Note: the PDK is modified. The flow below ran on ASAP7 with modified .lib files, in which the cells' delays, pin capacitances and power were randomly rescaled. The results are therefore not those of the original ASAP7. The other PDK files (.lef, .gds, wire RC) are unchanged.

File: config.mk
export PLATFORM = asap7
export DESIGN_NAME = i2sin
export DESIGN_NICKNAME = d
export VERILOG_FILES = /design/src/rtl/i2sin.sv
export SDC_FILE = /design/constraint.sdc
export NUM_CORES = 1
export LEC_CHECK = 0
export ABC_AREA = 1
export BUFFER_PORTS_ARGS = -buffer_cell BUFx2_ASAP7_75t_R
export CAP_MARGIN = 20
export CORE_MARGIN = 1.2
export CORE_UTILIZATION = 60
export CORNER = TC
export CTS_CLUSTER_DIAMETER = 10
export DETAILED_ROUTE_END_ITERATION = 10
export GPL_TIMING_DRIVEN = 0
export PLACE_DENSITY = 0.82
export SETUP_SLACK_MARGIN = 15.0
export SLEW_MARGIN = 25
export SYNTH_ARGS = -nofsm -noshare
export SYNTH_HDL_FRONTEND = slang
export SYNTH_SLANG_ARGS = --single-unit
export TC_NLDM_LIB_FILES = /design/modified/asap7sc7p5t_AO_RVT_TT_nldm_211120.lib /design/modified/asap7sc7p5t_INVBUF_RVT_TT_nldm_220122.lib /design/modified/asap7sc7p5t_OA_RVT_TT_nldm_211120.lib /design/modified/asap7sc7p5t_SIMPLE_RVT_TT_nldm_211120.lib /design/modified/asap7sc7p5t_SEQ_RVT_TT_nldm_220123.lib
File: constraint.sdc
# times in ps, capacitances in fF
create_clock -name sck -period 2120 [get_ports sck]
set_input_delay 318 -clock sck [delete_from_list [all_inputs] [get_ports sck]]
set_output_delay 318 -clock sck [all_outputs]
set_load 5 [all_outputs]
File: src/rtl/i2sin.sv
// I2S-style serial receiver: deserialises ws/sd (MSB first, ws low = left) into
// parallel stereo samples with a one-cycle data_valid pulse per well-formed frame.
module i2sin #(
    parameter int unsigned BITS_PRECISION = 24
) (
    input  logic                      sck,
    input  logic                      rst,
    input  logic                      ws,
    input  logic                      sd,
    output logic [BITS_PRECISION-1:0] l_data,
    output logic [BITS_PRECISION-1:0] r_data,
    output logic                      data_valid,
    output logic                      frame_error
);

    localparam int unsigned N  = BITS_PRECISION;
    localparam int unsigned CW = $clog2(N + 1);

    typedef enum logic [1:0] {
        HUNT  = 2'd0,
        RIGHT = 2'd1,
        DONE  = 2'd2,
        SKIP  = 2'd3
    } state_t;

    state_t          state, state_nxt;
    logic            ws_prev;
    logic [CW-1:0]   lo_cnt;
    logic [CW-1:0]   bit_cnt, bit_cnt_nxt;
    logic [N-1:0]    left_sr;
    logic [N-1:0]    left_hold, left_hold_nxt;
    logic [N-1:0]    right_sr, right_sr_nxt;
    logic [N-1:0]    l_data_nxt, r_data_nxt;
    logic            data_valid_nxt, frame_error_nxt;

    // Left capture runs regardless of state, so a frame following idle
    // (no ws falling edge) still yields the last N low samples.
    always_ff @(posedge sck or posedge rst) begin
        if (rst) begin
            ws_prev <= 1'b1;
            lo_cnt  <= '0;
            left_sr <= '0;
        end else begin
            ws_prev <= ws;
            if (!ws) begin
                left_sr <= {left_sr[N-2:0], sd};
                if (lo_cnt != CW'(N)) begin
                    lo_cnt <= lo_cnt + CW'(1);
                end
            end else begin
                lo_cnt <= '0;
            end
        end
    end

    // Frame state and registered outputs.
    always_ff @(posedge sck or posedge rst) begin
        if (rst) begin
            state       <= HUNT;
            bit_cnt     <= '0;
            left_hold   <= '0;
            right_sr    <= '0;
            l_data      <= '0;
            r_data      <= '0;
            data_valid  <= 1'b0;
            frame_error <= 1'b0;
        end else begin
            state       <= state_nxt;
            bit_cnt     <= bit_cnt_nxt;
            left_hold   <= left_hold_nxt;
            right_sr    <= right_sr_nxt;
            l_data      <= l_data_nxt;
            r_data      <= r_data_nxt;
            data_valid  <= data_valid_nxt;
            frame_error <= frame_error_nxt;
        end
    end

    always_comb begin
        state_nxt       = state;
        bit_cnt_nxt     = bit_cnt;
        left_hold_nxt   = left_hold;
        right_sr_nxt    = right_sr;
        l_data_nxt      = l_data;
        r_data_nxt      = r_data;
        data_valid_nxt  = 1'b0;
        frame_error_nxt = 1'b0;

        case (state)
            HUNT: begin
                if (ws && !ws_prev) begin
                    if (lo_cnt == CW'(N)) begin
                        left_hold_nxt = left_sr;
                        right_sr_nxt  = {{(N-1){1'b0}}, sd};
                        bit_cnt_nxt   = CW'(1);
                        state_nxt     = RIGHT;
                    end else begin
                        frame_error_nxt = 1'b1;
                        state_nxt       = SKIP;
                    end
                end
            end
            RIGHT: begin
                if (ws) begin
                    right_sr_nxt = {right_sr[N-2:0], sd};
                    bit_cnt_nxt  = bit_cnt + CW'(1);
                    if (bit_cnt_nxt == CW'(N)) begin
                        r_data_nxt     = right_sr_nxt;
                        l_data_nxt     = left_hold;
                        data_valid_nxt = 1'b1;
                        state_nxt      = DONE;
                    end
                end else begin
                    frame_error_nxt = 1'b1;
                    state_nxt       = HUNT;
                end
            end
            DONE: begin
                if (!ws) begin
                    state_nxt = HUNT;
                end
            end
            SKIP: begin
                if (!ws) begin
                    state_nxt = HUNT;
                end
            end
            default: state_nxt = HUNT;
        endcase
    end

endmodule

File: asap7_excerpts/config.mk
# Some lines of asap7/config.mk
# A value set with ?= is a default, which the design's own settings replace.
export DONT_USE_CELLS          = *x1p*_ASAP7* *xp*_ASAP7*
export DONT_USE_CELLS          += SDF* ICG*
export IO_PLACER_H             ?= M4
export IO_PLACER_V             ?= M5
export PLACE_DENSITY ?= 0.60
export MIN_ROUTING_LAYER       ?= M2
export MIN_CLK_ROUTING_LAYER   ?= M4
export MAX_ROUTING_LAYER       ?= M7
File: asap7_excerpts/tech.lef
# Some lines of asap7/lef/asap7_tech_1x_201209.lef
LAYER M2
  TYPE ROUTING ;
  DIRECTION HORIZONTAL ;
  WIDTH 0.018 ;
  PITCH 0.045 0.036 ;
END M2
LAYER M3
  TYPE ROUTING ;
  DIRECTION VERTICAL ;
  PITCH 0.036 ;
  WIDTH 0.018 ;
END M3
LAYER M4
  TYPE ROUTING ;
  DIRECTION HORIZONTAL ;
  PITCH 0.048 ;
  WIDTH 0.024 ;
END M4
LAYER M5
  TYPE ROUTING ;
  DIRECTION VERTICAL ;
  PITCH 0.048 ;
  WIDTH 0.024 ;
END M5
LAYER M6
  TYPE ROUTING ;
  DIRECTION HORIZONTAL ;
  PITCH 0.064 ;
  WIDTH 0.032 ;
END M6
LAYER M7
  TYPE ROUTING ;
  DIRECTION VERTICAL ;
  PITCH 0.064 ;
  WIDTH 0.032 ;
  TYPE ROUTING ;
  DIRECTION VERTICAL ;
END M7
# Some lines of asap7/lef/asap7sc7p5t_28_R_1x_220121a.lef
SITE asap7sc7p5t
  CLASS CORE ;
  SIZE 0.054 BY 0.270 ;
END asap7sc7p5t
File: asap7_excerpts/setRC.tcl
# Some lines of asap7/setRC.tcl
# kohm/um and fF/um, for estimates until the routed wires are extracted.
set_layer_rc -layer M2 -resistance 4.62311E-02 -capacitance 1.84542E-01
set_layer_rc -layer M3 -resistance 3.63251E-02 -capacitance 1.53955E-01
set_layer_rc -layer M4 -resistance 2.03083E-02 -capacitance 1.89434E-01
set_layer_rc -layer M5 -resistance 1.93005E-02 -capacitance 1.71593E-01
set_layer_rc -layer M6 -resistance 1.18619E-02 -capacitance 1.76146E-01
set_layer_rc -layer M7 -resistance 1.25311E-02 -capacitance 1.47030E-01
set_wire_rc -signal -resistance 3.23151E-02 -capacitance 1.73323E-01
set_wire_rc -clock -resistance 5.13971E-02 -capacitance 1.44549E-01
File: asap7_excerpts/modified/cells.lib
/* modified .lib (not the original values) */
/* An excerpt, not the whole library; the values are the modified ones that the flow read. Cells:
   for some kinds of gate, the type with the most instances after synthesis. It also covers part of
   the worst setup path after synthesis. Some of that path's arcs have their delay table, with only
   the index points near the path's slews and loads. Further tables are examples, with their first
   few index points only. Units and nominal conditions, the same in each file, are given once. Other
   cells, attributes and tables are omitted. */
/* /design/modified/asap7sc7p5t_AO_RVT_TT_nldm_211120.lib (modified) */
library (asap7sc7p5t_AO_RVT_TT_nldm_211120) {
  delay_model : table_lookup;
  capacitive_load_unit (1,ff);
  leakage_power_unit : "1pW";
  time_unit : "1ps";
  voltage_unit : "1V";
  nom_voltage : 0.7;
  lu_table_template (delay_template_7x7_x1) {
    variable_1 : input_net_transition;
    variable_2 : total_output_net_capacitance;
  }
  power_lut_template (power_template_7x7_x1) {
    variable_1 : input_transition_time;
    variable_2 : total_output_net_capacitance;
  }
  cell (AO21x1_ASAP7_75t_R) {
    area : 0.08748;
    leakage_power () {
      value : 122.546;
    }
    pin (Y) {
      direction : output;
      function : "(A1 * A2) + (B)";
      max_capacitance : 46.08;
      timing () {
        related_pin : "A1";
        timing_sense : positive_unate;
        timing_type : combinational;
        cell_rise (delay_template_7x7_x1) {
          index_1 ("5, 10");
          index_2 ("0.72, 1.44, 2.88");
          values ( \
            "16.3236, 19.5276, 25.3494", \
            "17.4083, 20.6107, 26.4272" \
          );
        }
      }
      internal_power () {
        related_pin : "B";
        when : "(!A1 * !A2)";
        rise_power (power_template_7x7_x1) {
          index_1 ("5, 10");
          index_2 ("0.72, 1.44, 2.88");
          values ( \
            "0.103093, 0.107229, 0.110614", \
            "0.0988502, 0.102752, 0.106262" \
          );
        }
      }
    }
    pin (A1) {
      direction : input;
      capacitance : 0.644989;
    }
    pin (A2) {
      direction : input;
      capacitance : 0.661223;
    }
    pin (B) {
      direction : input;
      capacitance : 0.662055;
    }
  }
}
/* /design/modified/asap7sc7p5t_INVBUF_RVT_TT_nldm_220122.lib (modified) */
library (asap7sc7p5t_INVBUF_RVT_TT_nldm_211120) {
  lu_table_template (delay_template_7x7_x1) {
    variable_1 : input_net_transition;
    variable_2 : total_output_net_capacitance;
  }
  cell (BUFx2_ASAP7_75t_R) {
    area : 0.0729;
    leakage_power () {
      value : 162.347;
    }
    pin (Y) {
      direction : output;
      function : "A";
      max_capacitance : 92.16;
    }
    pin (A) {
      direction : input;
      capacitance : 0.566336;
    }
  }
  cell (BUFx4f_ASAP7_75t_R) {
    area : 0.11664;
    pin (Y) {
      direction : output;
      function : "A";
      max_capacitance : 184.32;
      timing () {
        related_pin : "A";
        timing_sense : positive_unate;
        timing_type : combinational;
        cell_rise (delay_template_7x7_x1) {
          index_1 ("5, 10");
          index_2 ("2.88, 5.76");
          values ( \
            "23.5259, 28.1997", \
            "25.9411, 30.6974" \
          );
        }
        cell_fall (delay_template_7x7_x1) {
          index_1 ("10, 20, 40");
          index_2 ("2.88, 5.76, 11.52");
          values ( \
            "27.6965, 31.8877, 39.3532", \
            "32.8056, 37.0953, 44.5424", \
            "41.6819, 46.165, 53.7528" \
          );
        }
      }
    }
    pin (A) {
      direction : input;
      capacitance : 1.06444;
    }
  }
  cell (BUFx6f_ASAP7_75t_R) {
    area : 0.1458;
    pin (Y) {
      direction : output;
      function : "A";
      max_capacitance : 184.32;
      timing () {
        related_pin : "A";
        timing_sense : positive_unate;
        timing_type : combinational;
        cell_fall (delay_template_7x7_x1) {
          index_1 ("20, 40");
          index_2 ("5.76, 11.52, 23.04");
          values ( \
            "33.5748, 38.9628, 48.5516", \
            "42.3313, 47.9064, 57.5739" \
          );
        }
      }
    }
    pin (A) {
      direction : input;
      capacitance : 1.27504;
    }
  }
  cell (INVx1_ASAP7_75t_R) {
    area : 0.04374;
    leakage_power () {
      value : 35.8112;
    }
    pin (Y) {
      direction : output;
      function : "!A";
      max_capacitance : 46.08;
    }
    pin (A) {
      direction : input;
      capacitance : 0.619928;
    }
  }
  cell (INVx3_ASAP7_75t_R) {
    area : 0.0729;
    pin (Y) {
      direction : output;
      function : "!A";
      max_capacitance : 92.16;
      timing () {
        related_pin : "A";
        timing_sense : negative_unate;
        timing_type : combinational;
        cell_fall (delay_template_7x7_x1) {
          index_1 ("20, 40");
          index_2 ("1.44, 2.88, 5.76");
          values ( \
            "13.837, 18.1299, 24.701", \
            "17.9876, 23.9615, 32.9837" \
          );
        }
      }
    }
    pin (A) {
      direction : input;
      capacitance : 1.76686;
    }
  }
}
/* /design/modified/asap7sc7p5t_OA_RVT_TT_nldm_211120.lib (modified) */
library (asap7sc7p5t_OA_RVT_TT_nldm_211120) {
  lu_table_template (delay_template_7x7_x1) {
    variable_1 : input_net_transition;
    variable_2 : total_output_net_capacitance;
  }
  power_lut_template (power_template_7x7_x1) {
    variable_1 : input_transition_time;
    variable_2 : total_output_net_capacitance;
  }
  cell (OAI21x1_ASAP7_75t_R) {
    area : 0.11664;
    leakage_power () {
      value : 119.072;
    }
    pin (Y) {
      direction : output;
      function : "(!A1 * !A2) + (!B)";
      max_capacitance : 46.08;
      timing () {
        related_pin : "A2";
        timing_sense : negative_unate;
        timing_type : combinational;
        cell_rise (delay_template_7x7_x1) {
          index_1 ("10, 20, 40");
          index_2 ("0.72, 1.44");
          values ( \
            "12.86, 15.9884", \
            "15.5741, 18.9296", \
            "19.548, 23.5531" \
          );
        }
      }
      internal_power () {
        related_pin : "B";
        when : "(!A1 * A2)";
        rise_power (power_template_7x7_x1) {
          index_1 ("5, 10");
          index_2 ("0.72, 1.44, 2.88");
          values ( \
            "0.503224, 0.508629, 0.517313", \
            "0.488566, 0.498354, 0.501912" \
          );
        }
      }
    }
    pin (A1) {
      direction : input;
      capacitance : 1.07903;
    }
    pin (A2) {
      direction : input;
      capacitance : 0.923922;
    }
    pin (B) {
      direction : input;
      capacitance : 1.21317;
    }
  }
}
/* /design/modified/asap7sc7p5t_SIMPLE_RVT_TT_nldm_211120.lib (modified) */
library (asap7sc7p5t_SIMPLE_RVT_TT_nldm_211120) {
  lu_table_template (delay_template_7x7_x1) {
    variable_1 : input_net_transition;
    variable_2 : total_output_net_capacitance;
  }
  cell (AND2x2_ASAP7_75t_R) {
    area : 0.08748;
    leakage_power () {
      value : 109.344;
    }
    pin (Y) {
      direction : output;
      function : "(A * B)";
      max_capacitance : 92.16;
      timing () {
        related_pin : "A";
        timing_sense : positive_unate;
        timing_type : combinational;
        cell_rise (delay_template_7x7_x1) {
          index_1 ("5, 10");
          index_2 ("1.44, 2.88");
          values ( \
            "24.7232, 29.2821", \
            "26.2643, 30.8095" \
          );
        }
      }
    }
    pin (A) {
      direction : input;
      capacitance : 0.45916;
    }
    pin (B) {
      direction : input;
      capacitance : 0.500006;
    }
  }
  cell (NAND2x1_ASAP7_75t_R) {
    area : 0.08748;
    leakage_power () {
      value : 93.0602;
    }
    pin (Y) {
      direction : output;
      function : "(!A) + (!B)";
      max_capacitance : 46.08;
      timing () {
        related_pin : "A";
        timing_sense : negative_unate;
        timing_type : combinational;
        cell_rise (delay_template_7x7_x1) {
          index_1 ("5, 10, 20");
          index_2 ("0.72, 1.44");
          values ( \
            "13.594, 17.4771", \
            "15.8412, 19.8517", \
            "20.6334, 24.5684" \
          );
        }
      }
    }
    pin (A) {
      direction : input;
      capacitance : 1.20802;
    }
    pin (B) {
      direction : input;
      capacitance : 1.2082;
    }
  }
  cell (NOR2x1_ASAP7_75t_R) {
    area : 0.08748;
    leakage_power () {
      value : 97.6547;
    }
    pin (Y) {
      direction : output;
      function : "(!A * !B)";
      max_capacitance : 46.08;
      timing () {
        related_pin : "A";
        timing_sense : negative_unate;
        timing_type : combinational;
        cell_rise (delay_template_7x7_x1) {
          index_1 ("5, 10, 20");
          index_2 ("0.72, 1.44, 2.88");
          values ( \
            "15.5735, 20.2814, 29.5559", \
            "18.0966, 22.8416, 32.1643", \
            "22.1024, 27.3824, 36.7552" \
          );
        }
      }
    }
    pin (A) {
      direction : input;
      capacitance : 1.27173;
    }
    pin (B) {
      direction : input;
      capacitance : 1.29182;
    }
  }
  cell (OR3x1_ASAP7_75t_R) {
    area : 0.08748;
    leakage_power () {
      value : 71.1263;
    }
    pin (Y) {
      direction : output;
      function : "(A) + (B) + (C)";
      max_capacitance : 46.08;
      timing () {
        related_pin : "A";
        timing_sense : positive_unate;
        timing_type : combinational;
        cell_fall (delay_template_7x7_x1) {
          index_1 ("10, 20, 40, 80");
          index_2 ("1.44, 2.88");
          values ( \
            "29.4699, 35.2132", \
            "32.2456, 37.982", \
            "37.6323, 43.4307", \
            "45.6401, 51.6024" \
          );
        }
      }
    }
    pin (A) {
      direction : input;
      capacitance : 0.798537;
    }
    pin (B) {
      direction : input;
      capacitance : 0.746634;
    }
    pin (C) {
      direction : input;
      capacitance : 0.74702;
    }
  }
  cell (TIEHIx1_ASAP7_75t_R) {
    area : 0.04374;
    leakage_power () {
      value : 0.876833;
    }
    pin (H) {
      direction : output;
      function : "1";
    }
  }
}
/* /design/modified/asap7sc7p5t_SEQ_RVT_TT_nldm_220123.lib (modified) */
library (asap7sc7p5t_SEQ_RVT_TT_nldm_220123) {
  lu_table_template (delay_template_7x7) {
    variable_1 : input_net_transition;
    variable_2 : total_output_net_capacitance;
  }
  power_lut_template (passive_power_template_7x1) {
    variable_1 : input_transition_time;
  }
  cell (DFFASRHQNx1_ASAP7_75t_R) {
    area : 0.37908;
    leakage_power () {
      value : 265.471;
    }
    pin (QN) {
      direction : output;
      function : "IQN";
      max_capacitance : 46.08;
      timing () {
        related_pin : "CLK";
        timing_sense : non_unate;
        timing_type : rising_edge;
        cell_rise (delay_template_7x7) {
          index_1 ("5, 10, 20");
          index_2 ("0.72, 1.44");
          values ( \
            "44.6188, 49.1312", \
            "46.1193, 50.6302", \
            "49.0385, 53.5644" \
          );
        }
      }
    }
    pin (CLK) {
      direction : input;
      capacitance : 0.449012;
      internal_power () {
        when : "(!D * !RESETN * !SETN * !QN)";
        rise_power (passive_power_template_7x1) {
          index_1 ("5, 10, 20");
          values ( \
            "0.437903, 0.433137, 0.425134" \
          );
        }
      }
    }
    pin (D) {
      direction : input;
      capacitance : 0.544829;
    }
    pin (RESETN) {
      direction : input;
      capacitance : 0.717596;
    }
    pin (SETN) {
      direction : input;
      capacitance : 1.04707;
    }
    ff (IQN,IQNN) {
      clear : "!SETN";
      clocked_on : "CLK";
      next_state : "!D";
      preset : "!RESETN";
    }
  }
}
(results with the modified .lib)
; The excerpt's cells in the synthesized netlist
[synth_cells_by_type]
columns = lib_cell, count, total_area_um2
row1 = DFFASRHQNx1, 134, 50.797
row2 = INVx1, 103, 4.505
row3 = OAI21x1, 96, 11.197
row4 = AO21x1, 67, 5.861
row5 = OR3x1, 26, 2.274
row6 = BUFx2, 22, 1.604
row7 = NAND2x1, 18, 1.575
row8 = NOR2x1, 13, 1.137
row9 = AND2x2, 8, 0.700
row10 = BUFx6f, 2, 0.292
row11 = BUFx4f, 2, 0.233
row12 = INVx3, 1, 0.073
row13 = TIEHIx1, 1, 0.044
row14 = types not in the excerpt (13), 81, 8.398
row15 = total, 574, 88.690

; Worst setup path after synthesis, arc by arc
; No wires, ideal clock.
[synth_path_start]
path_type = input port to flip-flop
input_arrival_ps = 318.0
[synth_path_arcs]
columns = lib_cell, pins, edges, input_slew_ps, fanout, output_load_fF, cell_delay_ps
row1 = BUFx4f, A to Y, rise to rise, 0.0, 5, 5.28, 24.9
row2 = INVx3, A to Y, rise to fall, 22.4, 3, 1.93, 15.9
row3 = OR3x2, A to Y, fall to fall, 16.5, 6, 5.98, 45.2
row4 = OR3x1, A to Y, fall to fall, 29.2, 3, 2.41, 38.6
row5 = BUFx6f, A to Y, fall to fall, 22.6, 10, 6.88, 35.8
row6 = BUFx4f, A to Y, fall to fall, 18.2, 10, 9.24, 40.7
row7 = OAI21x1, A2 to Y, fall to rise, 28.7, 1, 0.54, 16.4
[synth_capture]
arrival_ps = 535.5
t_required_ps = 2095.3
slack_ps = 1559.8

(results with the modified .lib)
==> results.sh <==
export IMPL_vdd_ir_drop_worst_mv=0.964
export IMPL_worstMarginPinSlew_ps=98.6
export IMPL_sequential_area_share_after_synthesis_pct=57.3
export IMPL_hold_slack_ps=45.2
export IMPL_detailedPlacementHpwl_mm=1.17
export IMPL_drt_pass1_iterations=4
export IMPL_timing_critical_path_arrival_ps=256
export IMPL_dr_total_vias=5805
export IMPL_globalplace_congestion=0.553
export IMPL_cts_hold_buf=0
export IMPL_postCtsResizedCells=0
export IMPL_critical_path_endpoint_type="output pin"
export IMPL_total_standard_cell_area_after_synthesis_um2=88.7
export IMPL_synth_cell_type_count=26
export IMPL_worst_setup_hold_path_clk_slew_ps=22
export IMPL_ctsHtreeMaxLevel=4
export IMPL_max_clock_freq_mhz=1740
export IMPL_die_h_um=14.6
export IMPL_grt_first_pass_wirelength_mm=2.69
export IMPL_critical_path_max_fanout=2
export IMPL_insertion_delay_ps=128
export IMPL_setup_crit_path_kind="reg2out"
export IMPL_most_common_layout_cells="DFFASRHQNx1 (134), TIEHIx1 (134), INVx1 (102)"
export IMPL_post_route_period_util_pct=27.1
export IMPL_worst_relative_slew_slack_pct=69.2
export IMPL_first_global_vias=5495
export IMPL_post_drt_wl_per_cell_um=1.81
export IMPL_grt_total_usage_pct=9.82
export IMPL_fin_setup_tns_ps=0
export IMPL_clock_tree_root_cell="BUFx4"
export IMPL_cts_sink_count=134
export IMPL_clockBufferDepth=2
export IMPL_synth_adder_area_share_pct=0
export IMPL_drv_cap=0
export IMPL_final_setup_skew_ps=7.23
export IMPL_via_density=6.57
export IMPL_largest_family_of_logic_cells_by_synthesized_area="compound AO/OA/AOI/OAI gates"
export IMPL_report_final_hold_viol_count=0
export IMPL_post_synth_cell_area_avg_um2=0.155
export IMPL_yosys_area_share_xor_xnor_pct=0
export IMPL_warnings_from_yosys=1
export IMPL_floorplan_die_width_um=14.6
export IMPL_drive_gt1_share_pct=23.1
export IMPL_worstHoldPathType="reg2reg"
export IMPL_detail_route_drc_violations=0
export IMPL_tritoncts_clock_tree="done"
export IMPL_outcome="complete, no violations"
export IMPL_syn_to_final_growth_pct=21.1
export IMPL_cts_setup_buffers=0
export IMPL_synth_seq_cells=134
export IMPL_drt_first_iter_violations=147
export IMPL_antenna_diode_count=0
export IMPL_worst_endpoint_required_ps=1802
export IMPL_rsz0062_at_grt="no"
export IMPL_period_minus_slack_ps=574
export IMPL_nNetsFinal=788
export IMPL_postSynthCellCount=574
export IMPL_leakage_power_figure_nw=77.5
export IMPL_critical_path_startpoint_type="register"
export IMPL_routed_wirelength_mm=1.60
export IMPL_cts_buffers=17
export IMPL_maxSlewViolCount=0
export IMPL_fp_row_count=44
export IMPL_final_antenna_net_count=0
export IMPL_die_area_um2=212
export IMPL_synth_compound_gate_area_share_pct=26.1
export IMPL_synthSimpleGateAreaFrac_pct=7.89
export IMPL_setup_violations_final=0
export IMPL_port_bufs=53
export IMPL_p_per_area_mw_per_mm2=3010
export IMPL_placeableCoreArea_um2=144
export IMPL_grt_overflow_total=0
export IMPL_io_pin_count=54
export IMPL_async_flop_share_pct=100
export IMPL_synth_top_flop_cell="DFFASRHQNx1"
export IMPL_initial_core_util_pct=61.7
export IMPL_pin_count_of_the_biggest_net_entering_global_routing=31
[power by group]
part / total [mW] / leakage (nW) / switching [mW] / internal, mW
Clock: 0.0923 / 8.22 / 0.0271 / 0.0652
Combinational: 0.0837 / 49.3 / 0.0455 / 0.0382
Sequential: 0.147 / 20.0 / 0.0151 / 0.132
Total: 0.323 / 77.5 / 0.0877 / 0.235
[metal layers]
metal  vias up  routed length (µm)  global-route usage [%]
M1        2134                   -                       -
M2        3253                 564                    22.3
M4          43                 170                    2.97
M7           -                   0                       0
M3         375                 822                    19.9
M6           0                   0                       0
M5           0                  37                    2.95
[flip-flops by register name (all words and copies together), names as in the netlist, 2 cells and up]
signal	flops
l_data	24
left_hold	24
left_sr	24
r_data	24
right_sr	23
bit_cnt	5
lo_cnt	5
state	2
[synthesized netlist by cell type, types with 5 or more instances]
cell,n,share of area [%]
AND2x2,8,0.79
AND3x1,5,0.49
AO21x1,67,6.6
AOI21x1,11,1.4
BUFx2,22,1.8
BUFx3,10,0.99
DFFASRHQNx1,134,57
INVx1,103,5.1
NAND2x1,18,1.8
NOR2x1,13,1.3
OA21x2,42,4.8
OAI21x1,96,13
OR3x1,26,2.6
[worst paths after layout]
kind	cells after the start	slack, ps	to	startpoint
max	2	1546	r_data[0]	r_data[0]
min	1	45	left_hold[15]	left_sr[15]
max reg2reg	6	1774	right_sr[7]	state[0]
min reg2reg	1	45	left_hold[15]	left_sr[15]
max in group asynchronous	5	1702	lo_cnt[3]	rst
min in group asynchronous	2	223	l_data[4]	rst
[metrics by stage]
stage / cell area, µm² / total power, mW / utilization (%) / worst slack (ps) / instances
2_1_floorplan: 94.5 / 0.216 / - / 1009 / 707
3_3_place_gp: 101 / 0.232 / 70.2 / 807 / 848
3_5_place_dp: 102 / 0.234 / 71.3 / 1504 / 853
4_1_cts: 107 / 0.324 / 74.7 / 1543 / 883
5_1_grt: 107 / 0.331 / 74.7 / 1534 / 883
6_report: 107 / 0.323 / 74.7 / 1546 / 883
[layout make-up]
class,instances,area [µm²]
timing repair buffer,58,5.32
clock inverter,2,0.160
tie,134,5.86
tap,88,2.57
buffer,36,3.00
fill,677,36.3
sequential,134,50.8
clock buffer,28,4.78
inverter,106,4.74
multi-input combinational,297,30.2
[cell families after synthesis]
family / count (synthesis)
compound gates: 219
buf+inv: 142
flops: 134
simple gates: 78
other cells: 1
[worst max-delay path, cell delays in order (launching register included)]
cell,delay [ps]
DFFASRHQNx1,50
INVx1,28
BUFx2,50
(Power assumes the default switching activity.)
